## config.mk

```make
export PLATFORM = asap7
export DESIGN_NAME = myaclint
export DESIGN_NICKNAME = d
export VERILOG_FILES = /design/src/rtl/myaclint_pkg.sv /design/src/rtl/myaclint_tick.sv /design/src/rtl/myaclint.sv
export SDC_FILE = /design/constraint.sdc
export NUM_CORES = 1
export LEC_CHECK = 0
export ABC_AREA = 1
export BUFFER_PORTS_ARGS = -buffer_cell BUFx4_ASAP7_75t_R
export CELL_PAD_IN_SITES_DETAIL_PLACEMENT = 0
export CELL_PAD_IN_SITES_GLOBAL_PLACEMENT = 1
export CORE_ASPECT_RATIO = 0.8
export CORE_MARGIN = 1
export CORE_UTILIZATION = 40
export CORNER = TC
export DETAILED_ROUTE_END_ITERATION = 10
export PLACE_DENSITY_LB_ADDON = 0.15
export SETUP_SLACK_MARGIN = 2.0
export SLEW_MARGIN = 10
export SYNTH_ARGS = -nofsm -noshare
export SYNTH_HDL_FRONTEND = slang
export SYNTH_SLANG_ARGS = --single-unit
```

## constraint.sdc

```tcl
# times in ps, capacitances in fF
create_clock -name clk -period 690 [get_ports clk]
set_input_delay 138 -clock clk [delete_from_list [all_inputs] [get_ports clk]]
set_output_delay 138 -clock clk [all_outputs]
set_load 10 [all_outputs]
```

## src/rtl/myaclint_pkg.sv

```systemverilog
// Shared register map, region-select encoding and decode helpers for the ACLINT block.
package myaclint_pkg;

  localparam int unsigned WORD_W = 32;
  localparam int unsigned OFF_W  = 16;

  localparam logic [OFF_W-1:0] MSIP_BASE     = 16'h0000;
  localparam logic [OFF_W-1:0] MTIMECMP_BASE = 16'h4000;
  localparam logic [OFF_W-1:0] MTIME_BASE    = 16'hBFF8;
  localparam logic [OFF_W-1:0] SETSSIP_BASE  = 16'hC000;

  typedef enum logic [2:0] {
    RGN_NONE     = 3'd0,
    RGN_MSIP     = 3'd1,
    RGN_MTIMECMP = 3'd2,
    RGN_MTIME    = 3'd3,
    RGN_SETSSIP  = 3'd4
  } region_e;

  typedef struct packed {
    region_e          region;
    logic [OFF_W-1:0] index;
    logic             hi;
  } decode_t;

  // Index is left unbounded; callers match it against their own hart range.
  function automatic decode_t decode(input logic [OFF_W-1:0] off);
    decode_t d;
    d.region = RGN_NONE;
    d.index  = '0;
    d.hi     = 1'b0;
    if (off >= SETSSIP_BASE) begin
      d.region = RGN_SETSSIP;
      d.index  = (off - SETSSIP_BASE) >> 2;
    end else if (off >= MTIME_BASE) begin
      d.region = RGN_MTIME;
      d.hi     = off[2];
    end else if (off >= MTIMECMP_BASE) begin
      d.region = RGN_MTIMECMP;
      d.index  = (off - MTIMECMP_BASE) >> 3;
      d.hi     = off[2];
    end else begin
      d.region = RGN_MSIP;
      d.index  = (off - MSIP_BASE) >> 2;
    end
    return d;
  endfunction

  function automatic logic [WORD_W-1:0] merge_bytes(input logic [WORD_W-1:0] old,
                                                    input logic [WORD_W-1:0] data,
                                                    input logic [WORD_W/8-1:0] strb);
    logic [WORD_W-1:0] res;
    res = old;
    for (int i = 0; i < int'(WORD_W / 8); i++) begin
      if (strb[i]) res[8*i +: 8] = data[8*i +: 8];
    end
    return res;
  endfunction

endpackage

```

## src/rtl/myaclint_tick.sv

```systemverilog
// mtime tick source: synchronised rt_clk rising edge or a free-running clk prescaler.
module myaclint_tick
  import myaclint_pkg::*;
#(
  parameter int unsigned TICK_MODE = 0,
  parameter int unsigned PRESCALE  = 100
) (
  input  logic clk,
  input  logic reset,
  input  logic rt_clk,
  output logic tick
);

  localparam int unsigned CW = (PRESCALE > 2) ? $clog2(PRESCALE) : 1;

  logic [2:0]    sync;
  logic [CW-1:0] cnt;

  // Registered tick fires when cnt is PRESCALE-2 so it lands once per PRESCALE cycles.
  always_ff @(posedge clk) begin
    if (reset) begin
      sync <= '0;
      cnt  <= '0;
      tick <= 1'b0;
    end else begin
      sync <= {sync[1:0], rt_clk};
      cnt  <= (cnt == CW'(PRESCALE - 1)) ? '0 : cnt + CW'(1);
      tick <= (TICK_MODE == 1) ? (cnt == CW'(PRESCALE - 2)) : (sync[1] & ~sync[2]);
    end
  end

endmodule

```

## src/rtl/myaclint.sv

```systemverilog
// Core-local interruptor: MSIP, SETSSIP, MTIMECMP and MTIME behind a request/ready-pulse bus.
module myaclint
  import myaclint_pkg::*;
#(
  parameter int unsigned ADDR_W    = 32,
  parameter int unsigned DATA_W    = 32,
  parameter int unsigned N_HARTS   = 1,
  parameter int unsigned TICK_MODE = 0,
  parameter int unsigned PRESCALE  = 100
) (
  input  logic                  clk,
  input  logic                  reset,
  input  logic                  rt_clk,
  input  logic                  valid,
  input  logic [ADDR_W-1:0]     address,
  input  logic [DATA_W-1:0]     wdata,
  input  logic [DATA_W/8-1:0]   wstrb,
  output logic [DATA_W-1:0]     rdata,
  output logic                  ready,
  output logic [N_HARTS-1:0]    mtip,
  output logic [N_HARTS-1:0]    msip,
  output logic [N_HARTS-1:0]    ssip_set
);

  logic              tick;
  logic              accept;
  logic              is_write;
  logic              lo_read;
  logic              mtime_wr;
  logic [63:0]       mtime_wval;
  logic [DATA_W-1:0] rd_val;
  decode_t           dec;

  logic [63:0]       mtime;
  logic [63:0]       mtimecmp [N_HARTS];
  logic [31:0]       shadow;
  logic              last_lo_read;
  logic              unused_addr;

  assign unused_addr = ^address[ADDR_W-1:OFF_W];

  myaclint_tick #(
    .TICK_MODE (TICK_MODE),
    .PRESCALE  (PRESCALE)
  ) u_tick (
    .clk    (clk),
    .reset  (reset),
    .rt_clk (rt_clk),
    .tick   (tick)
  );

  // Decode and read mux; indices at or above N_HARTS match no hart and read as zero.
  always_comb begin
    accept     = valid & ~ready;
    is_write   = |wstrb;
    dec        = decode(address[OFF_W-1:0]);
    lo_read    = (dec.region == RGN_MTIME) && !dec.hi && !is_write;
    mtime_wr   = accept && is_write && (dec.region == RGN_MTIME);
    mtime_wval = dec.hi ? {merge_bytes(mtime[63:32], wdata, wstrb), mtime[31:0]}
                        : {mtime[63:32], merge_bytes(mtime[31:0], wdata, wstrb)};
    rd_val     = '0;
    case (dec.region)
      RGN_MSIP: begin
        for (int unsigned h = 0; h < N_HARTS; h++) begin
          if (dec.index == 16'(h)) rd_val = DATA_W'(msip[h]);
        end
      end
      RGN_MTIMECMP: begin
        for (int unsigned h = 0; h < N_HARTS; h++) begin
          if (dec.index == 16'(h)) rd_val = dec.hi ? mtimecmp[h][63:32] : mtimecmp[h][31:0];
        end
      end
      RGN_MTIME: rd_val = dec.hi ? (last_lo_read ? shadow : mtime[63:32]) : mtime[31:0];
      default: rd_val = '0;
    endcase
  end

  always_ff @(posedge clk) begin
    if (reset) begin
      mtime        <= '0;
      shadow       <= '0;
      last_lo_read <= 1'b0;
      msip         <= '0;
      mtip         <= '0;
      ssip_set     <= '0;
      ready        <= 1'b0;
      rdata        <= '0;
      for (int unsigned h = 0; h < N_HARTS; h++) mtimecmp[h] <= '1;
    end else begin
      ready    <= accept;
      ssip_set <= '0;
      for (int unsigned h = 0; h < N_HARTS; h++) mtip[h] <= (mtime >= mtimecmp[h]);
      // A bus write to either mtime word suppresses the tick in that cycle.
      if (mtime_wr)  mtime <= mtime_wval;
      else if (tick) mtime <= mtime + 64'd1;
      if (accept) begin
        rdata        <= rd_val;
        last_lo_read <= lo_read;
        if (lo_read) shadow <= mtime[63:32];
        for (int unsigned h = 0; h < N_HARTS; h++) begin
          if (is_write && (dec.index == 16'(h))) begin
            case (dec.region)
              RGN_MSIP:    if (wstrb[0]) msip[h] <= wdata[0];
              RGN_SETSSIP: if (wstrb[0] && wdata[0]) ssip_set[h] <= 1'b1;
              RGN_MTIMECMP: begin
                if (dec.hi) mtimecmp[h][63:32] <= merge_bytes(mtimecmp[h][63:32], wdata, wstrb);
                else        mtimecmp[h][31:0]  <= merge_bytes(mtimecmp[h][31:0], wdata, wstrb);
              end
              default: ;
            endcase
          end
        end
      end
    end
  end

endmodule

```

==> results.txt <==
Worst EP arrival = 594 ps
N_diodes = 0
Fillers = 3010
Most frequent cells after synthesis = NOR2x1 (318), AO21x1 (243), INVx1 (242)
Die height = 23.3 µm
# IOs = 108
Leak Pwr = 0.222 µW
Synth top area cells = DFFHQNx1 (26%), NOR2x1 (12%), AOI21x1 (12%)
Port Buffers = 89
# clock sinks = 201
Pwr per Cell Area = 3220 nW/µm²
# DRC = 0
Yosys warning count = 1
Worst Setup End Kind = register
Hold buffers post-CTS = 0
Layout Cells excl Fill = 2256
Slew margin rel. = 21.0%
DRT iter0 DRCs = 237
Placer Congestion = 0.595
Worst Path Max Fanout = 24
P_sw = 223 µW
Die Area = 668 µm²
VDD IR max = 2050 µV
Int Pwr = 551 µW
Crit Reg-Reg Endpoint = mtime[33]
Worst-path cell chain = BUFx4, AND2x2, AND3x1, NAND2x1, NOR2x2, NAND2x2, NOR2x1, AOI21x1, INVx1, AO21x1, NOR2x1
Total routed wirelength = 6850 µm
Mapped Cells = 2043
Reg2Reg Setup Slack = 217 ps
TritonCTS Buffers = 14
TNS Setup = 0 ps
Layout Skew = 9.04 ps
Antenna Nets Post-Route = 0
Yosys top cell area share = 25.8%
Row count = 78
Hold slack = 45.2 ps
Detailed placement HPWL = 5010 µm
Reg power frac = 46.7%
Share of cells above drive strength 1 = 18.6%
Fmax = 1900 MHz
Overall Global Routing Usage = 12.1%
First-pass GRT wire length = 9780 µm
Clk buf depth = 3
Crit share post-route = 76.3%
Most frequent cell after synthesis = NOR2x1
Post-synthesis sequential area ratio = 25.8%
Worst-path clk slew = 16 ps
Synth async-reset ratio = 0%
Slew @ Worst Pin = 253 ps
Worst Setup EP = mtime[33]
H-tree levels = 1
CP Launch Type = input port
PostCTS Resize Cnt = 0
Mapped Nets = 2115
Slew Viols, Final = 0
Die X = 28.7 µm
Pre-Repair DR Iteration Count = 4
CP dominant cell by count = NOR2x1
Critical Path Source = address[5]
Syn_area_per_cell = 0.111 µm²
Combinational fraction of design power = 15.7%
R2r startpoint = ready
Nets = 2124
WS Path Type = in2reg
Synth cell types = 37
Overall power = 774 µW
Worst R2R Path Depth = 8
Status = complete, no violations
Area leader, netlist = DFFHQNx1
Final Setup Violations = 0
Mapped cell area = 227 µm²
RSZ-0062 raised after global routing = no
Delay of the slowest critical-path stage = 78 ps
Final hold violations = 0
Root buf cell = BUFx8
Initial Utilization = 40.5%
Vias/cell = 7.90
Main synth FF type = DFFHQNx1
Vias in the first global route = 15.3k
Worst hold path type = reg2reg
Wire per inst = 3.04 µm
Placed Instances = 2232
Layout area overhead = 5.83%
Max cap viols = 0
Overflow after GRT = 0
Core box area = 561 µm²
Required time of the critical path = 758 ps
Worst skew pair latency = 86 ps
Via count = 17.8k
Postcts setup bufs = 0
Fin crit period = 527 ps
Net Sw Frac = 28.8%
CTS tree = done
FF+latch count, synth = 201
Clock group share of total power = 37.6%
Slowest CP cell = AOI21x1
Pin count of the biggest net entering global routing = 93
through the flow:
| stage | cell area, µm² | util, % | setup WS [ps] |
|---|---|---|---|
| final | 241 | 42.9 | 163 |
| after detailed placement | 235 | 42.0 | 81.7 |
| after floorplan | 227 | - | 275 |
| after global placement | 235 | 42.0 | 81.7 |
| after global routing | 241 | 42.9 | 153 |
| after CTS | 241 | 42.9 | 174 |
power by group through the flow:
stage | Combinational, µW | Clock [µW] | Sequential (µW)
2_1_floorplan | 93.1 | 0 | 369
3_3_place_gp | 121 | 0 | 373
3_5_place_dp | 121 | 0 | 373
4_1_cts | 121 | 293 | 362
5_1_grt | 126 | 304 | 361
6_report | 122 | 291 | 361
flip-flops by register name, indices dropped and copies added (netlist names):
name and flops:
u_tick.sync 3, u_tick.tick 1, ssip_set 1, mtip 1, mtime 64, mtimecmp 64
ready 1, rdata 32, last_lo_read 1, shadow 32, msip 1
layout by cell type (no fill, tap or decap), types with 15 or more instances in the layout:
| cell | count |
|---|---|
| NOR2x1 | 318 |
| AO21x1 | 243 |
| INVx1 | 241 |
| AOI21x1 | 228 |
| DFFHQNx1 | 200 |
| NAND2x1 | 183 |
| OA21x2 | 101 |
| AND3x1 | 96 |
| BUFx4 | 89 |
| OAI21x1 | 82 |
| AND2x2 | 59 |
| NAND3x1 | 31 |
| XNOR2x2 | 23 |
| XOR2x2 | 20 |
| MAJx2 | 19 |
| BUFx3 | 19 |
| AND4x1 | 15 |
layer usage:
layer | wire length [µm] | vias up | global-route usage, % | part of all wire, %
M3 | 3080 | 1042 | 22.8 | 45
M2 | 2980 | 9980 | 31.4 | 43
M6 | 0 | 0 | 0 | 0
M4 | 672 | 107 | 2.86 | 9.8
M1 | - | 6684 | - | -
M5 | 118 | 0 | 1.50 | 1.7
M7 | 0 | - | 0 | 0
cell families (layout without fill, tap and decap cells):
logic type | after synthesis | in the layout | share of synthesized area, %
buffers and inverters | 365 | 382 | 8.79
XOR/XNOR | 43 | 43 | 3.03
adder cells (fa/ha/maj) | 19 | 19 | 1.10
AND/OR/NAND/NOR | 746 | 746 | 30.6
flip-flops | 201 | 201 | 25.8
AO/OA/AOI/OAI | 669 | 669 | 30.7
worst min-delay path by stage:
stage	start	to	slack, ps	cells past startpoint
after floorplan	u_tick.sync[0]	u_tick.sync[1]	49	1
after global placement	u_tick.sync[0]	u_tick.sync[1]	49	1
after detailed placement	u_tick.sync[0]	u_tick.sync[1]	49	1
after CTS	u_tick.sync[0]	u_tick.sync[1]	43	1
after global routing	u_tick.sync[0]	u_tick.sync[1]	47	1
final	u_tick.sync[0]	u_tick.sync[1]	45	1
layout make-up:
cell class                      instances  area [µm²]  share of cell area (%)
Multi-Input combinational cell       1477         149                    61.8
Sequential cell                       201        58.6                    24.4
Timing Repair Buffer                  112        11.3                    4.71
Inverter                              246        10.8                    4.51
Tap cell                              196        5.72                    2.38
Clock buffer                           22        5.15                    2.14
Clock inverter                          2       0.190                  0.0788
worst max-delay path: cells and delay by family:
family / cells / cell delay [ps]
AND/OR/NAND/NOR: 7 / 244
AO/OA/AOI/OAI: 2 / 116
buffers and inverters: 2 / 85
No activity file was read; power rests on OpenSTA's default activity.
